`src/rtl/sched_pkg.sv`:
```
// Shared constants, FSM state type and round-robin pick for the sample slot scheduler.
package sched_pkg;

  localparam int unsigned DefDivFactor = 26;
  localparam int unsigned DefSlotTicks = 1000;
  localparam int unsigned DefNumReq    = 4;
  localparam int unsigned MaxReq       = 8;

  typedef enum logic {
    StIdle = 1'b0,
    StBusy = 1'b1
  } sched_state_e;

  // First set bit of req searching upward from ptr, wrapping modulo n. Returns ptr if none set.
  function automatic logic [2:0] rr_pick(input logic [7:0] req, input logic [2:0] ptr,
                                         input int unsigned n);
    logic [2:0] idx;
    logic       found;
    rr_pick = ptr;
    found   = 1'b0;
    for (int i = 0; i < int'(MaxReq); i++) begin
      idx = 3'((int'(ptr) + i) % int'(n));
      if (!found && (i < int'(n)) && req[idx]) begin
        rr_pick = idx;
        found   = 1'b1;
      end
    end
  endfunction

endpackage

```
`src/rtl/tick_prescaler.sv`:
```
// Free-running divider producing a registered one-cycle tick every DIV_FACTOR clocks.
module tick_prescaler
  import sched_pkg::*;
#(
  parameter int unsigned DIV_FACTOR = DefDivFactor
) (
  input  logic clk_i,
  input  logic rst_ni,
  output logic tick_o
);

  localparam int unsigned        CntW   = $clog2(DIV_FACTOR);
  localparam logic [CntW-1:0]    CntMax = CntW'(DIV_FACTOR - 1);

  logic [CntW-1:0] cnt_q, cnt_d;
  logic            tick_q, tick_d;

  always_comb begin
    cnt_d  = cnt_q + 1'b1;
    tick_d = 1'b0;
    if (cnt_q == CntMax) begin
      cnt_d  = '0;
      tick_d = 1'b1;
    end
  end

  always_ff @(posedge clk_i or negedge rst_ni) begin
    if (!rst_ni) begin
      cnt_q  <= '0;
      tick_q <= 1'b0;
    end else begin
      cnt_q  <= cnt_d;
      tick_q <= tick_d;
    end
  end

  assign tick_o = tick_q;

endmodule

```
`src/rtl/sample_slot_scheduler.sv`:
```
// Slot-based round-robin grant of one sampling resource among NUM_REQ requesters.
// Build with SCHED_TIMEOUT_EN to force-release grants that outlive a full slot.
module sample_slot_scheduler
  import sched_pkg::*;
#(
  parameter int unsigned DIV_FACTOR = DefDivFactor,
  parameter int unsigned SLOT_TICKS = DefSlotTicks,
  parameter int unsigned NUM_REQ    = DefNumReq
) (
  input  logic                       CLK_26MHZ_IN,
  input  logic                       RESET_N_IN,
  input  logic                       ENABLE_IN,
  input  logic [NUM_REQ-1:0]         REQ_IN,
  input  logic [NUM_REQ-1:0]         DONE_IN,
  output logic                       TICK_1US_OUT,
  output logic [NUM_REQ-1:0]         GRANT_OUT,
  output logic                       START_OUT,
  output logic                       BUSY_OUT,
  output logic [$clog2(NUM_REQ)-1:0] SLOT_IDX_OUT,
  output logic                       TIMEOUT_OUT
);

  localparam int unsigned      IdxW     = $clog2(NUM_REQ);
  localparam int unsigned      SlotW    = (SLOT_TICKS > 1) ? $clog2(SLOT_TICKS) : 1;
  localparam logic [SlotW-1:0] SlotLast = SlotW'(SLOT_TICKS - 1);
  localparam logic [IdxW-1:0]  IdxLast  = IdxW'(NUM_REQ - 1);

  logic tick;

  tick_prescaler #(
    .DIV_FACTOR(DIV_FACTOR)
  ) u_prescaler (
    .clk_i (CLK_26MHZ_IN),
    .rst_ni(RESET_N_IN),
    .tick_o(tick)
  );

  logic [SlotW-1:0]   slot_q, slot_d;
  logic               boundary;
  sched_state_e       state_q, state_d;
  logic [NUM_REQ-1:0] grant_q, grant_d;
  logic               start_q, start_d;
  logic [IdxW-1:0]    idx_q, idx_d;
  logic [IdxW-1:0]    ptr_q, ptr_d;
  logic [7:0]         req_pad;
  logic [2:0]         ptr_pad;
  logic [2:0]         pick_full;
  logic [IdxW-1:0]    winner;
  logic               timeout_d;

  assign boundary = tick && (slot_q == SlotLast);

  always_comb begin
    slot_d = slot_q;
    if (tick) begin
      slot_d = (slot_q == SlotLast) ? '0 : slot_q + 1'b1;
    end
  end

  always_comb begin
    req_pad                = '0;
    req_pad[NUM_REQ-1:0]   = REQ_IN;
    ptr_pad                = '0;
    ptr_pad[IdxW-1:0]      = ptr_q;
    pick_full              = rr_pick(req_pad, ptr_pad, NUM_REQ);
  end

  assign winner = pick_full[IdxW-1:0];

  always_comb begin
    state_d   = state_q;
    grant_d   = grant_q;
    start_d   = 1'b0;
    idx_d     = idx_q;
    ptr_d     = ptr_q;
    timeout_d = 1'b0;
    unique case (state_q)
      StIdle: begin
        if (boundary && ENABLE_IN && (|REQ_IN)) begin
          state_d         = StBusy;
          grant_d         = '0;
          grant_d[winner] = 1'b1;
          start_d         = 1'b1;
          idx_d           = winner;
          ptr_d           = (winner == IdxLast) ? '0 : winner + 1'b1;
        end
      end
      StBusy: begin
        // DONE wins over a coincident boundary; a released slot waits for the next boundary.
        if (DONE_IN[idx_q]) begin
          state_d = StIdle;
          grant_d = '0;
        end
`ifdef SCHED_TIMEOUT_EN
        else if (boundary) begin
          state_d   = StIdle;
          grant_d   = '0;
          timeout_d = 1'b1;
        end
`endif
      end
    endcase
  end

  always_ff @(posedge CLK_26MHZ_IN or negedge RESET_N_IN) begin
    if (!RESET_N_IN) begin
      slot_q  <= '0;
      state_q <= StIdle;
      grant_q <= '0;
      start_q <= 1'b0;
      idx_q   <= '0;
      ptr_q   <= '0;
    end else begin
      slot_q  <= slot_d;
      state_q <= state_d;
      grant_q <= grant_d;
      start_q <= start_d;
      idx_q   <= idx_d;
      ptr_q   <= ptr_d;
    end
  end

`ifdef SCHED_TIMEOUT_EN
  logic timeout_q;

  always_ff @(posedge CLK_26MHZ_IN or negedge RESET_N_IN) begin
    if (!RESET_N_IN) begin
      timeout_q <= 1'b0;
    end else begin
      timeout_q <= timeout_d;
    end
  end

  assign TIMEOUT_OUT = timeout_q;
`else
  logic unused_timeout;
  assign unused_timeout = timeout_d;
  assign TIMEOUT_OUT    = 1'b0;
`endif

  assign TICK_1US_OUT = tick;
  assign GRANT_OUT    = grant_q;
  assign START_OUT    = start_q;
  assign BUSY_OUT     = (state_q == StBusy);
  assign SLOT_IDX_OUT = idx_q;

endmodule

```
`config.mk`:
```
export PLATFORM = asap7
export DESIGN_NAME = sample_slot_scheduler
export DESIGN_NICKNAME = d
export VERILOG_FILES = /design/src/rtl/sched_pkg.sv /design/src/rtl/tick_prescaler.sv /design/src/rtl/sample_slot_scheduler.sv
export SDC_FILE = /design/constraint.sdc
export NUM_CORES = 1
export LEC_CHECK = 0
export BUFFER_PORTS_ARGS = -buffer_cell BUFx3_ASAP7_75t_R
export CORE_MARGIN = 3
export CORE_UTILIZATION = 30
export CORNER = BC
export CTS_BUF_LIST = BUFx4_ASAP7_75t_R
export CTS_CLUSTER_SIZE = 20
export DETAILED_ROUTE_END_ITERATION = 16
export RECOVER_POWER = 50
export SLEW_MARGIN = 25
export SYNTH_ARGS = -nofsm -noshare
export SYNTH_HDL_FRONTEND = slang
export SYNTH_SLANG_ARGS = --single-unit
```
`constraint.sdc`:
```
# times in ps, capacitances in fF
create_clock -name CLK_26MHZ_IN -period 230 [get_ports CLK_26MHZ_IN]
set_input_delay 34.5 -clock CLK_26MHZ_IN [delete_from_list [all_inputs] [get_ports CLK_26MHZ_IN]]
set_output_delay 34.5 -clock CLK_26MHZ_IN [all_outputs]
set_load 0.5 [all_outputs]
```
`asap7_excerpts/config.mk`:
```
# From asap7/config.mk (excerpt)
# The design's config.mk overrides what is set with ?=.
export DONT_USE_CELLS          = *x1p*_ASAP7* *xp*_ASAP7*
export DONT_USE_CELLS          += SDF* ICG*
export MIN_ROUTING_LAYER       ?= M2
export MIN_CLK_ROUTING_LAYER   ?= M4
export MAX_ROUTING_LAYER       ?= M7
```
`asap7_excerpts/tech.lef`:
```
# From asap7/lef/asap7_tech_1x_201209.lef (excerpt)
LAYER M2
  TYPE ROUTING ;
  DIRECTION HORIZONTAL ;
  WIDTH 0.018 ;
  PITCH 0.045 0.036 ;
END M2
LAYER M3
  TYPE ROUTING ;
  DIRECTION VERTICAL ;
  PITCH 0.036 ;
  WIDTH 0.018 ;
END M3
LAYER M4
  TYPE ROUTING ;
  DIRECTION HORIZONTAL ;
  PITCH 0.048 ;
  WIDTH 0.024 ;
END M4
LAYER M5
  TYPE ROUTING ;
  DIRECTION VERTICAL ;
  PITCH 0.048 ;
  WIDTH 0.024 ;
END M5
LAYER M6
  TYPE ROUTING ;
  DIRECTION HORIZONTAL ;
  PITCH 0.064 ;
  WIDTH 0.032 ;
END M6
LAYER M7
  TYPE ROUTING ;
  DIRECTION VERTICAL ;
  PITCH 0.064 ;
  WIDTH 0.032 ;
  TYPE ROUTING ;
  DIRECTION VERTICAL ;
END M7
# From asap7/lef/asap7sc7p5t_28_R_1x_220121a.lef (excerpt)
SITE asap7sc7p5t
  CLASS CORE ;
  SIZE 0.054 BY 0.270 ;
END asap7sc7p5t
```
`asap7_excerpts/setRC.tcl`:
```
# From asap7/setRC.tcl (excerpt)
# Resistance in kohm and capacitance in fF, per um of wire. Final timing uses extracted values instead.
set_layer_rc -layer M2 -resistance 4.62311E-02 -capacitance 1.84542E-01
set_layer_rc -layer M3 -resistance 3.63251E-02 -capacitance 1.53955E-01
set_layer_rc -layer M4 -resistance 2.03083E-02 -capacitance 1.89434E-01
set_layer_rc -layer M5 -resistance 1.93005E-02 -capacitance 1.71593E-01
set_layer_rc -layer M6 -resistance 1.18619E-02 -capacitance 1.76146E-01
set_layer_rc -layer M7 -resistance 1.25311E-02 -capacitance 1.47030E-01
set_wire_rc -signal -resistance 3.23151E-02 -capacitance 1.73323E-01
set_wire_rc -clock -resistance 5.13971E-02 -capacitance 1.44549E-01
```
`asap7_excerpts/cells.lib`:
```
/* Excerpt of the cell library that the flow read, with its values unchanged. Cells: for some kinds
   of gate, the type with the most instances after synthesis of run 1. Some cells of the worst setup
   path after synthesis of run 1 are included. Some of that path's arcs have their delay table, in
   full. All files have the units and conditions of the first. Everything else is left out. */
/* asap7/lib/NLDM/asap7sc7p5t_INVBUF_RVT_FF_nldm_220122.lib.gz */
library (asap7sc7p5t_INVBUF_RVT_FF_nldm_211120) {
  delay_model : table_lookup;
  capacitive_load_unit (1,ff);
  leakage_power_unit : "1pW";
  time_unit : "1ps";
  voltage_unit : "1V";
  input_threshold_pct_fall : 50;
  input_threshold_pct_rise : 50;
  nom_temperature : 0;
  nom_voltage : 0.77;
  output_threshold_pct_fall : 50;
  output_threshold_pct_rise : 50;
  slew_lower_threshold_pct_fall : 10;
  slew_lower_threshold_pct_rise : 10;
  slew_upper_threshold_pct_fall : 90;
  slew_upper_threshold_pct_rise : 90;
  operating_conditions (PVT_0P77V_0C) {
    process : 1;
    temperature : 0;
    voltage : 0.77;
  }
  lu_table_template (delay_template_7x7_x1) {
    variable_1 : input_net_transition;
    variable_2 : total_output_net_capacitance;
  }
  cell (BUFx6f_ASAP7_75t_R) {
    area : 0.1458;
    pin (Y) {
      direction : output;
      function : "A";
      timing () {
        related_pin : "A";
        timing_sense : positive_unate;
        timing_type : combinational;
        cell_fall (delay_template_7x7_x1) {
          index_1 ("5, 10, 20, 40, 80, 160, 320");
          index_2 ("2.88, 5.76, 11.52, 23.04, 46.08, 92.16, 184.32");
          values ( \
            "11.6621, 13.293, 16.0337, 20.8956, 30.1405, 48.369, 84.7359", \
            "13.3651, 14.9841, 17.745, 22.5971, 31.841, 50.0699, 86.4332", \
            "16.4406, 18.0847, 20.795, 25.6444, 34.9128, 53.1437, 89.5148", \
            "20.8547, 22.59, 25.426, 30.38, 39.6808, 57.9089, 94.2168", \
            "27.0463, 28.9333, 31.9833, 37.1106, 46.4456, 64.7215, 101.006", \
            "35.7222, 37.8226, 41.1084, 46.4533, 55.8543, 74.0139, 110.301", \
            "48.2373, 50.5824, 54.2681, 60.1279, 69.7688, 87.9994, 124.265" \
          );
        }
      }
    }
    pin (A) {
      direction : input;
      capacitance : 1.33316;
      rise_capacitance : 1.33316;
      fall_capacitance : 1.32962;
    }
  }
  cell (INVx1_ASAP7_75t_R) {
    area : 0.04374;
    leakage_power () {
      value : 32.6162;
    }
    pin (Y) {
      direction : output;
      function : "!A";
    }
    pin (A) {
      direction : input;
      capacitance : 0.683716;
      rise_capacitance : 0.683678;
      fall_capacitance : 0.683716;
    }
  }
}
/* asap7/lib/NLDM/asap7sc7p5t_SIMPLE_RVT_FF_nldm_211120.lib.gz */
library (asap7sc7p5t_SIMPLE_RVT_FF_nldm_250407) {
  lu_table_template (delay_template_7x7) {
    variable_1 : input_net_transition;
    variable_2 : total_output_net_capacitance;
  }
  cell (NAND2x1_ASAP7_75t_R) {
    area : 0.08748;
    cell_leakage_power : 73.0228;
    leakage_power () {
      value : 73.0228;
    }
    pin (Y) {
      direction : output;
      function : "(!A) + (!B)";
    }
    pin (A) {
      direction : input;
      capacitance : 1.07898;
      rise_capacitance : 1.07898;
      fall_capacitance : 1.04531;
    }
    pin (B) {
      direction : input;
      capacitance : 1.08055;
      rise_capacitance : 1.07894;
      fall_capacitance : 1.08055;
    }
  }
  cell (OR2x2_ASAP7_75t_R) {
    area : 0.08748;
    pin (Y) {
      direction : output;
      function : "(A) + (B)";
      timing () {
        related_pin : "B";
        timing_sense : positive_unate;
        timing_type : combinational;
        cell_fall (delay_template_7x7) {
          index_1 ("5, 10, 20, 40, 80, 160, 320");
          index_2 ("1.44, 2.88, 5.76, 11.52, 23.04, 46.08, 92.16");
          values ( \
            "16.225, 18.6723, 22.7741, 29.9902, 43.6245, 70.4818, 124.008", \
            "17.7157, 20.1673, 24.2669, 31.485, 45.1278, 71.9987, 125.53", \
            "20.7449, 23.1828, 27.2918, 34.5244, 48.1613, 75.0262, 128.562", \
            "25.3558, 27.8826, 32.067, 39.4018, 53.0628, 79.912, 133.431", \
            "31.7211, 34.3749, 38.662, 46.0449, 59.873, 86.7579, 140.292", \
            "40.5492, 43.4688, 47.965, 55.4839, 69.2089, 96.2105, 149.902", \
            "53.1257, 56.3535, 61.3534, 69.1992, 83.0302, 109.82, 163.451" \
          );
        }
      }
    }
    pin (A) {
      direction : input;
      capacitance : 0.574119;
      rise_capacitance : 0.561511;
      fall_capacitance : 0.574119;
    }
    pin (B) {
      direction : input;
      capacitance : 0.572042;
      rise_capacitance : 0.572042;
      fall_capacitance : 0.571471;
    }
  }
  cell (OR3x1_ASAP7_75t_R) {
    area : 0.08748;
    cell_leakage_power : 72.8067;
    leakage_power () {
      value : 72.8067;
    }
    pin (Y) {
      direction : output;
      function : "(A) + (B) + (C)";
    }
    pin (A) {
      direction : input;
      capacitance : 0.653695;
      rise_capacitance : 0.653695;
      fall_capacitance : 0.652467;
    }
    pin (B) {
      direction : input;
      capacitance : 0.613187;
      rise_capacitance : 0.60146;
      fall_capacitance : 0.613187;
    }
    pin (C) {
      direction : input;
      capacitance : 0.646268;
      rise_capacitance : 0.633163;
      fall_capacitance : 0.646268;
    }
  }
}
/* asap7/lib/NLDM/asap7sc7p5t_SEQ_RVT_FF_nldm_220123.lib */
library (asap7sc7p5t_SEQ_RVT_FF_nldm_220123) {
  lu_table_template (delay_template_7x7) {
    variable_1 : input_net_transition;
    variable_2 : total_output_net_capacitance;
  }
  cell (DFFASRHQNx1_ASAP7_75t_R) {
    area : 0.37908;
    leakage_power () {
      value : 190.671;
    }
    pin (QN) {
      direction : output;
      function : "IQN";
      timing () {
        related_pin : "CLK";
        timing_sense : non_unate;
        timing_type : rising_edge;
        cell_fall (delay_template_7x7) {
          index_1 ("5, 10, 20, 40, 80, 160, 320");
          index_2 ("0.72, 1.44, 2.88, 5.76, 11.52, 23.04, 46.08");
          values ( \
            "36.5224, 40.4407, 46.7566, 56.3899, 71.9257, 99.6584, 153.253", \
            "38.0546, 41.9779, 48.2945, 57.9249, 73.4601, 101.169, 154.744", \
            "40.8568, 44.7739, 51.0991, 60.73, 76.2625, 103.966, 157.508", \
            "45.0069, 48.9207, 55.2367, 64.8754, 80.4174, 108.155, 161.747", \
            "50.5199, 54.4289, 60.7485, 70.3828, 85.9414, 113.695, 167.257", \
            "57.7569, 61.6462, 67.9493, 77.5765, 93.1119, 120.851, 174.49", \
            "66.8251, 70.6945, 76.9778, 86.5942, 102.135, 129.85, 183.41" \
          );
        }
      }
    }
    pin (CLK) {
      direction : input;
      capacitance : 0.503152;
      rise_capacitance : 0.503152;
      fall_capacitance : 0.502958;
    }
    pin (D) {
      direction : input;
      capacitance : 0.623429;
      rise_capacitance : 0.623429;
      fall_capacitance : 0.620511;
    }
    pin (RESETN) {
      direction : input;
      capacitance : 0.802909;
      rise_capacitance : 0.802909;
      fall_capacitance : 0.800303;
    }
    pin (SETN) {
      direction : input;
      capacitance : 1.16446;
      rise_capacitance : 1.16211;
      fall_capacitance : 1.16446;
    }
    ff (IQN,IQNN) {
      clear : "!SETN";
      clocked_on : "CLK";
      next_state : "!D";
      preset : "!RESETN";
    }
  }
}
```
Use of the excerpt's cells after synthesis of run 1
- instances and area (cell type ; number ; area (sq um)):
    DFFASRHQNx1 ; 26 ; 9.856
    INVx1 ; 19 ; 0.831
    NAND2x1 ; 9 ; 0.787
    OR3x1 ; 8 ; 0.700
    OR2x2 ; 2 ; 0.175
    BUFx6f ; 1 ; 0.146
    types not in the excerpt (21) ; 65 ; 7.159
    all cells ; 130 ; 19.654

Worst setup path after synthesis of run 1, arc by arc
Ideal clock, no wire load.
- path type: flip-flop to flip-flop
- clock arrival at the launching flip-flop: 0.0 ps
- arc by arc (cell type ; pins ; edge in and out ; input slew (ps) ; fanout ; load capacitance (fF) ; cell delay (ps)):
    DFFASRHQNx1 ; CLK -> QN ; rise -> fall ; 0.0 ; 6 ; 4.69 ; 51.3
    OR4x1 ; B -> Y ; fall -> fall ; 35.4 ; 3 ; 2.22 ; 35.3
    OR4x2 ; B -> Y ; fall -> fall ; 18.0 ; 8 ; 5.40 ; 40.4
    OR2x2 ; B -> Y ; fall -> fall ; 22.4 ; 1 ; 1.33 ; 21.1
    BUFx6f ; A -> Y ; fall -> fall ; 8.0 ; 8 ; 7.96 ; 15.4
    OR3x1 ; A -> Y ; fall -> fall ; 10.2 ; 1 ; 1.38 ; 21.6
    OAI21x1 ; B -> Y ; fall -> rise ; 12.1 ; 1 ; 0.62 ; 5.9
- data arrival time: 191.0 ps
- required time: 214.7 ps
- path slack: 23.8 ps

==> results.sh, run 1 <==
export IMPL_mostFrequentLayoutCells="DFFASRHQNx1, TIEHIx1, BUFx3"
export IMPL_synth_cell_types=27
export IMPL_r2r_end="GRANT_OUT[0]$_DFFE_PN0P_"
export IMPL_gr_usage_all_layers_pct=2.14
export IMPL_avgSynthCellArea_um2=0.151
export IMPL_ant_nets=0
export IMPL_worstPathRequired_ps=257
export IMPL_finalHoldViolCount=0
export IMPL_critPathMaxStageDelay_ps=53
export IMPL_yosysTopAreaCell="DFFASRHQNx1"
export IMPL_cts_resized=0
export IMPL_critPathMaxFanout=8
export IMPL_crit_chain="OR4x1, OR4x2, OR2x2, OR3x1, OAI21x1"
export IMPL_crit_type="flip-flop to flip-flop"
export IMPL_h_tree_depth=1
export IMPL_peakVddDrop_v=0.00223
export IMPL_cts_tree="done"
export IMPL_fin_worst_skew_ps=2.09
export IMPL_r2r_cells=5
export IMPL_synth_flop_cell="DFFASRHQNx1"
export IMPL_first_global_vias=1188
export IMPL_grt_max_degree=27
export IMPL_worstMarginPinSlew_ps=90.7
export IMPL_ff_latch_area_um2=9.86
export IMPL_overflow=0
export IMPL_gp_congestion=0.521
export IMPL_synth_area_leaders="DFFASRHQNx1, INVx1, OAI21x1"
export IMPL_final_max_slew_viol_count=0
export IMPL_ys_seq_area_share_pct=50.1
export IMPL_final_cell_area_um2=24.6
export IMPL_crit_arrival_ps=238
export IMPL_leakage_nw=12.8
export IMPL_synth_top_cell_area_share_pct=50.1
export IMPL_first_pass_iters=2
export IMPL_clkSinkCount=26
export IMPL_cp_slowest_cell="DFFASRHQNx1"
export IMPL_power_density_nw_per_um2=9060
export IMPL_outcome="completed"
export IMPL_drc_errors=0
export IMPL_cts_setup_buffers=0
export IMPL_max_cap_violations=0
export IMPL_dieWidth_um=14.1
export IMPL_diodes=0
export IMPL_critPathCaptureType="flip-flop"
export IMPL_clock_latency_ps=40
export IMPL_grt_pass1_wl_um=551
export IMPL_ys_warn_count=1
export IMPL_drive_above_1_share_pct=28.3
export IMPL_place_area_um2=24.1
export IMPL_n_fill_cell=331
export IMPL_critPathBufInv=0
export IMPL_fmax_ghz=4.75
export IMPL_setup_viol=0
export IMPL_cts_max_path_buffers=2
export IMPL_cts_inserted_buffers=3
export IMPL_core_area_um2=63.0
export IMPL_dieArea_um2=199
export IMPL_synth_seq_cells=26
export IMPL_synth_async_sr_flop_share_pct=100
export IMPL_cts_root_buf="BUFx4"
export IMPL_via_per_inst=5.26
export IMPL_period_share_pct=91.6
export IMPL_port_buffers=19
export IMPL_rsz0062_at_grt="false"
export IMPL_syn_instance_count=130
export IMPL_fin_nets=192
export IMPL_rrSetupSlack_ps=19
export IMPL_crit_path_start_kind="flip-flop"
export IMPL_wl_per_cell_um=1.44
export IMPL_slew_limit_headroom_pct=71.7
export IMPL_ios=21
export IMPL_multi_input_area_um2=8.66
export IMPL_totalWireLength_um=343
export IMPL_initial_core_util_pct=31.2
export IMPL_dp_hpwl_um=271
export IMPL_r2r_start="slot_q[1]$_DFFE_PN0P_"
export IMPL_hp_class="input pin to async pin"
export IMPL_fin_crit_ps=211
export IMPL_die_y_um=14.1
export IMPL_area_growth_syn_to_layout_pct=24.9
export IMPL_tns_ps=0
export IMPL_rows=29
export IMPL_drt_iter0_drc=42
export IMPL_vias=1251
export IMPL_cp_depth=5
export IMPL_synthesis_area_um2=19.7
export IMPL_path_clk_slew_ps=20
export IMPL_critical_path_top_delay_family="simple AND/OR/NAND/NOR gates"
power breakdown:
part,switching [W],internal [W]
Clock,0.0000510,0.0000330
Sequential,0,0.000113
Combinational,0.0000158,0.00000960
metrics by stage:
step	util [%]	hold slack (ps)	instances	setup slack (ps)	total power, W
detailed placement	38.3	38.5	233	23.6	0.000142
finish	39.0	11.7	238	19.3	0.000222
CTS	39.0	8.06	238	20.0	0.000225
floorplan	-	17.6	155	23.8	0.000131
global placement	38.3	38.4	233	25.3	0.000142
global route	39.0	13.9	238	12.1	0.000232
state kept, by name (all words and copies together), names as in the netlist:
register            count
BUSY_OUT                1
slot_q                 10
u_prescaler.tick_o      1
GRANT_OUT               4
SLOT_IDX_OUT            2
u_prescaler.cnt_q       5
ptr_q                   2
START_OUT               1
synthesized netlist by cell type (all sizes together), types with 2 or more instances:
cell type	number
AND2	6
AND3	7
AO21	7
AO221	2
AOI21	4
BUF	2
DFFASRHQN	26
INV	19
NAND2	9
NOR2	5
OA21	2
OA211	4
OAI21	7
OAI22	2
OR2	2
OR3	8
OR4	5
OR5	2
XNOR2	3
XOR2	5
area by class of cell:
type	count	area share [%]
inverter	19	3.38
clock inverter	1	0.238
tie	27	4.81
tap	58	6.89
multi-input combinational	81	35.3
timing repair buffer	23	8.02
clock buffer	3	1.25
sequential	26	40.1
metal layers:
| metal | GRT usage, % | routed length [um] |
|---|---|---|
| M6 | 0 | 0 |
| M4 | 0.762 | 24 |
| M3 | 3.68 | 147 |
| M5 | 0.917 | 20 |
| M2 | 5.13 | 151 |
| M7 | 0 | 0 |
kinds of logic (layout without fill, tap and decap cells):
group                     Yosys count  in the layout  synth area share, %
and+or+nand+nor                    45             45                 21.4
AOI/OAI and AO/OA                  28             28                 16.1
DFF                                26             26                 50.1
buffers and inverters              21             46                 5.34
xor gates and xnor gates            8              8                 6.53
other                               2             27                0.445
worst max path at each step:
stage,from,to
final,slot_q[1]$_DFFE_PN0P_,GRANT_OUT[0]$_DFFE_PN0P_
after global routing,slot_q[1]$_DFFE_PN0P_,GRANT_OUT[2]$_DFFE_PN0P_
after CTS,slot_q[1]$_DFFE_PN0P_,GRANT_OUT[0]$_DFFE_PN0P_
after detailed placement,slot_q[1]$_DFFE_PN0P_,GRANT_OUT[0]$_DFFE_PN0P_
after global placement,slot_q[1]$_DFFE_PN0P_,GRANT_OUT[2]$_DFFE_PN0P_
after floorplan,u_prescaler.tick_o$_DFF_PN0_,GRANT_OUT[0]$_DFFE_PN0P_
timing repair:
action,CTS,global route
hold endpoints to repair,23,0
setup endpoints to repair,0,0
hold buffers,1,0
(Power assumes the default switching activity.)
==> inputs of run 2 (changes only) <==
CORE_ASPECT_RATIO = 1.25   (was not set)
clock period = 180 ps   (was 230 ps; I/O delays follow)
==> results.sh, run 2 (synthesis gave the netlist of run 1 again) <==
export IMPL_path_clk_slew_ps=20
export IMPL_overflow=0
export IMPL_worstPathRequired_ps=207
export IMPL_grt_pass1_wl_um=611
export IMPL_gr_usage_all_layers_pct=2.29
export IMPL_fin_crit_ps=181
export IMPL_period_share_pct=100
export IMPL_first_global_vias=1279
export IMPL_hp_class="input pin to async pin"
export IMPL_totalWireLength_um=375
export IMPL_first_pass_iters=3
export IMPL_crit_type="flip-flop to flip-flop"
export IMPL_rows=32
export IMPL_top_register="slot_q"
export IMPL_pwr_share_comb_pct=12.1
export IMPL_power_w=0.000280
export IMPL_critPathMaxFanout=5
export IMPL_power_density_nw_per_um2=10600
export IMPL_worstMarginPinSlew_ps=85.4
export IMPL_m3_length_um=175
export IMPL_pwr_share_seq_pct=51.5
export IMPL_cts_root_buf="BUFx4"
export IMPL_initial_core_util_pct=31.7
export IMPL_diodes=0
export IMPL_ios=21
export IMPL_preCtsSetupSlack_ps=-0.0511
export IMPL_dieArea_um2=199
export IMPL_crit_arrival_ps=207
export IMPL_m2Wirelength_um=166
export IMPL_outcome="complete, but fails checks"
export IMPL_cts_tree="done"
export IMPL_clkSinkCount=26
export IMPL_grt_use_m4_pct=0.824
export IMPL_ant_nets=0
export IMPL_use_m2_pct=5.34
export IMPL_cts_inserted_buffers=3
export IMPL_drc_errors=0
export IMPL_gp_congestion=0.522
export IMPL_clock_latency_ps=40
export IMPL_drive_above_1_share_pct=35.4
export IMPL_core_area_um2=62.1
export IMPL_peakVddDrop_v=0.00325
export IMPL_setup_viol=2
export IMPL_routed_wl_m4_um=26
export IMPL_fmax_ghz=5.54
export IMPL_wl_per_cell_um=1.43
export IMPL_largest_register_ff_count=10
export IMPL_dp_hpwl_um=298
export IMPL_mostFrequentLayoutCell="BUFx3"
export IMPL_use_m3_pct=4.33
export IMPL_grt_max_degree=27
export IMPL_finalHoldViolCount=0
export IMPL_area_growth_syn_to_layout_pct=34.9
export IMPL_h_tree_depth=1
export IMPL_port_buffers=19
export IMPL_power_frac_clock_pct=36.4
export IMPL_vias=1350
export IMPL_busiest_layer="M2"
export IMPL_cts_max_path_buffers=2
export IMPL_n_fill_cell=323
export IMPL_leakage_nw=16.0
export IMPL_critPathCaptureType="flip-flop"
export IMPL_final_setup_worst_slack_ps=-0.643
export IMPL_drt_iter0_drc=17
export IMPL_rsz0062_at_grt="true"
export IMPL_p_sw_w=0.0000824
export IMPL_final_max_slew_viol_count=0
export IMPL_violations="negative setup slack"
export IMPL_die_y_um=15.0
export IMPL_fin_nets=211
export IMPL_max_cap_violations=0
export IMPL_mostFrequentLayoutCells="BUFx3, DFFASRHQNx1, TIEHIx1"
export IMPL_dieWidth_um=13.2
export IMPL_p_sw_share_pct=29.4
export IMPL_via_per_inst=5.15
export IMPL_fin_worst_skew_ps=2.09
export IMPL_crit_path_start_kind="flip-flop"
export IMPL_internal_power_w=0.000198
export IMPL_slew_limit_headroom_pct=73.3
-- run 2: cell count changes in the layout (fill, tap and decap cells not counted), sizes merged --
cell,before,now
BUF,26,45
INV,20,19
-- run 2: power groups by stage --
| stage | sequential, W | clock [W] | combinational (W) |
|---|---|---|---|
| 2_1_floorplan | 0.000149 | 0 | 0.0000186 |
| 3_3_place_gp | 0.000149 | 0 | 0.0000333 |
| 3_5_place_dp | 0.000149 | 0 | 0.0000333 |
| 4_1_cts | 0.000144 | 0.000106 | 0.0000339 |
| 5_1_grt | 0.000144 | 0.000112 | 0.0000361 |
| 6_report | 0.000144 | 0.000102 | 0.0000338 |
-- run 2: area by class of cell --
type / instances / area (um^2) / share of cell area, %
timing repair buffer: 42 / 3.70 / 14.0
tap: 64 / 1.87 / 7.04
tie: 27 / 1.18 / 4.46
clock buffer: 3 / 0.306 / 1.16
inverter: 19 / 0.831 / 3.14
multi-input combinational: 81 / 8.76 / 33.1
sequential: 26 / 9.86 / 37.2
-- run 2: worst max-delay path: stages (launching register included) --
cell         delay, ps
DFFASRHQNx1         48
OR4x1               32
OR4x2               36
OR2x6               22
OR3x1               22
OAI21x1              6
-- run 2: final timing paths --
check | from | end | slack [ps] | depth (start not counted)
worst max-delay path | u_prescaler.tick_o$_DFF_PN0_ | GRANT_OUT[2]$_DFFE_PN0P_ | -0.6 | 5
worst min-delay path | RESET_N_IN | u_prescaler.cnt_q[2]$_DFF_PN0_ | 8 | 2
worst max register to register | u_prescaler.tick_o$_DFF_PN0_ | GRANT_OUT[2]$_DFFE_PN0P_ | -0.6 | 5
worst min register to register | GRANT_OUT[0]$_DFFE_PN0P_ | GRANT_OUT[0]$_DFFE_PN0P_ | 38 | 1
max in group asynchronous | RESET_N_IN | BUSY_OUT$_DFF_PN0_ | 153 | 2
min in group CLK_26MHZ_IN | ENABLE_IN | START_OUT$_DFF_PN0_ | 20 | 4
-- run 2: timing repair --
| item | 4_1_cts | 5_1_grt |
|---|---|---|
| setup buffers | 1 | 3 |
| hold buffers | 1 | 0 |
| setup endpoints to repair | 5 | 7 |
| endpoints found under the hold margin | 26 | 0 |
| gates resized for setup | 1 | 2 |
| pin swaps | 1 | 5 |
-- run 2: per-layer routing --
layer | share of wire [%] | vias to the layer above
M1 | - | 546
M2 | 44 | 749
M3 | 47 | 46
M5 | 1.6 | 0
M7 | 0 | -
M4 | 6.9 | 9
M6 | 0 | 0
-- run 2: through the flow --
| stage | cell area [um^2] | hold WS, ps | util [%] | instances | setup TNS [ps] |
|---|---|---|---|---|---|
| after global routing | 26.5 | 9.49 | 42.7 | 262 | -12.3 |
| after detailed placement | 25.6 | 34.1 | 41.3 | 254 | -0.0511 |
| after floorplan | 20.8 | 10.1 | - | 155 | -139 |
| after CTS | 26.2 | 1.92 | 42.2 | 259 | -0.160 |
| final | 26.5 | 7.90 | 42.7 | 262 | -1.19 |
| after global placement | 25.6 | 33.8 | 41.3 | 254 | 0 |
==> inputs of run 3 (changes only) <==
CORE_MARGIN = not set   (was 3)
TNS_END_PERCENT = 5   (was not set)
==> results.sh, run 3 (synthesis gave the netlist of run 1 again) <==
export IMPL_via_per_inst=5.21
export IMPL_power_density_nw_per_um2=10600
export IMPL_vias=1387
export IMPL_crit_chain="OR5x1, OR3x1, OR2x2, XOR2x2, AND2x2"
export IMPL_ios=21
export IMPL_mostFrequentLayoutCells="BUFx3, DFFASRHQNx1, TIEHIx1"
export IMPL_overflow=0
export IMPL_drc_errors=0
export IMPL_finalHoldViolCount=0
export IMPL_routed_wl_m4_um=18
export IMPL_area_growth_syn_to_layout_pct=36.1
export IMPL_final_cell_area_um2=26.8
export IMPL_dieArea_um2=102
export IMPL_diodes=0
export IMPL_wl_per_cell_um=1.26
export IMPL_fmax_ghz=5.53
export IMPL_core_area_um2=64.0
export IMPL_clkSinkCount=26
export IMPL_m2Wirelength_um=147
export IMPL_slew_limit_headroom_pct=72.7
export IMPL_die_y_um=11.0
export IMPL_worstMarginPinSlew_ps=87.3
export IMPL_cts_inserted_buffers=3
export IMPL_drive_above_1_share_pct=36.5
export IMPL_critical_path_top_delay_family="simple AND/OR/NAND/NOR gates"
export IMPL_totalWireLength_um=334
export IMPL_leakage_nw=16.2
export IMPL_max_cap_violations=0
export IMPL_r2r_cells=5
export IMPL_peakVddDrop_v=0.00334
export IMPL_mostFrequentLayoutCell="BUFx3"
export IMPL_drt_iter0_drc=22
export IMPL_largest_register_ff_count=10
export IMPL_place_inst=258
export IMPL_rsz0062_at_grt="true"
export IMPL_crit_type="flip-flop to flip-flop"
export IMPL_port_buffers=19
export IMPL_dieWidth_um=9.24
export IMPL_rows=33
export IMPL_path_clk_slew_ps=20
export IMPL_initial_core_util_pct=30.7
export IMPL_top_layer_used="M5"
export IMPL_dp_hpwl_um=258
export IMPL_critPathCaptureType="flip-flop"
export IMPL_cts_root_buf="BUFx4"
export IMPL_setup_viol=1
export IMPL_first_pass_iters=2
export IMPL_cp_slowest_cell="DFFASRHQNx1"
export IMPL_gr_usage_all_layers_pct=4.45
export IMPL_gp_congestion=0.501
export IMPL_outcome="complete, but fails checks"
export IMPL_stdcell_count=266
export IMPL_grt_pass1_wl_um=597
export IMPL_fin_nets=213
export IMPL_crit_path_start_kind="flip-flop"
export IMPL_cts_max_path_buffers=2
export IMPL_worstPathRequired_ps=208
export IMPL_violations="negative setup slack"
export IMPL_top_register="slot_q"
export IMPL_critPathMaxStageDelay_ps=48
export IMPL_critPathBufInv=0
export IMPL_fin_worst_skew_ps=2.24
export IMPL_hp_class="input pin to async pin"
export IMPL_period_share_pct=100
export IMPL_final_max_slew_viol_count=0
export IMPL_critPathMaxFanout=3
export IMPL_crit_arrival_ps=208
export IMPL_place_area_um2=25.9
export IMPL_cts_tree="done"
export IMPL_clock_latency_ps=40
export IMPL_first_global_vias=1332
export IMPL_grt_max_degree=27
export IMPL_ant_nets=0
export IMPL_h_tree_depth=1
export IMPL_cp_depth=5
export IMPL_final_setup_worst_slack_ps=-0.791
export IMPL_m3_length_um=156
export IMPL_fin_crit_ps=181
==> run 3: cell type report <==
| type | instances | area, um^2 |
|---|---|---|
| Sequential cell | 26 | 9.86 |
| Multi-Input combinational cell | 81 | 8.78 |
| Inverter | 19 | 0.831 |
| Clock buffer | 3 | 0.306 |
| Timing Repair Buffer | 44 | 3.88 |
| Tap cell | 66 | 1.92 |
| Fill cell | 349 | 37.2 |
| Tie cell | 27 | 1.18 |
==> run 3: report_power, final <==
group / internal (W) / switching, W / total, W
Combinational: 0.0000146 / 0.0000210 / 0.0000356
Clock: 0.0000406 / 0.0000629 / 0.000103
Sequential: 0.000144 / 0 / 0.000144
Total: 0.000200 / 0.0000839 / 0.000284
==> run 3: worst paths after layout <==
check	startpoint	to	slack, ps
setup / recovery	slot_q[1]$_DFFE_PN0P_	slot_q[7]$_DFFE_PN0P_	-0.8
hold / removal	RESET_N_IN	u_prescaler.cnt_q[3]$_DFF_PN0_	7
setup reg to reg	slot_q[1]$_DFFE_PN0P_	slot_q[7]$_DFFE_PN0P_	-0.8
hold reg to reg	GRANT_OUT[2]$_DFFE_PN0P_	GRANT_OUT[2]$_DFFE_PN0P_	39
max in group asynchronous	RESET_N_IN	ptr_q[0]$_DFFE_PN0P_	151
min in group CLK_26MHZ_IN	ENABLE_IN	START_OUT$_DFF_PN0_	19
==> run 3: per-stage QoR <==
| stage | power (W) | worst slack [ps] | setup TNS [ps] | util [%] | hold slack, ps |
|---|---|---|---|---|---|
| finish | 0.000284 | -0.791 | -0.791 | 41.8 | 7.48 |
| global route | 0.000294 | -4.47 | -13.2 | 41.8 | 8.99 |
| CTS | 0.000285 | -2.00 | -3.92 | 41.2 | 2.16 |
| detailed placement | 0.000184 | -0.319 | -0.319 | 40.5 | 34.2 |
| global placement | 0.000184 | 1.12 | 0 | 40.5 | 33.7 |
| floorplan | 0.000168 | -25.8 | -143 | - | 10.1 |
==> run 3: repair_timing <==
item	CTS	global route
endpoints found under the setup margin	4	9
hold buffers	1	0
pin swaps	7	4
gates cloned	0	0
setup buffers	1	3
endpoints found under the hold margin	26	0
gates resized for setup	0	3
==> run 3: worst register-to-register path: cells and delay by family (launching register included) <==
family	cells	stage delay [ps]
xor+xnor	1	24
flops	1	48
simple gates	4	96
==> run 3: per-layer routing <==
metal / global-route usage (%) / vias up
M1: - / 550
M4: 0.989 / 10
M2: 10.4 / 777
M6: 0 / 0
M3: 8.48 / 50
M7: 0 / -
M5: 1.99 / 0
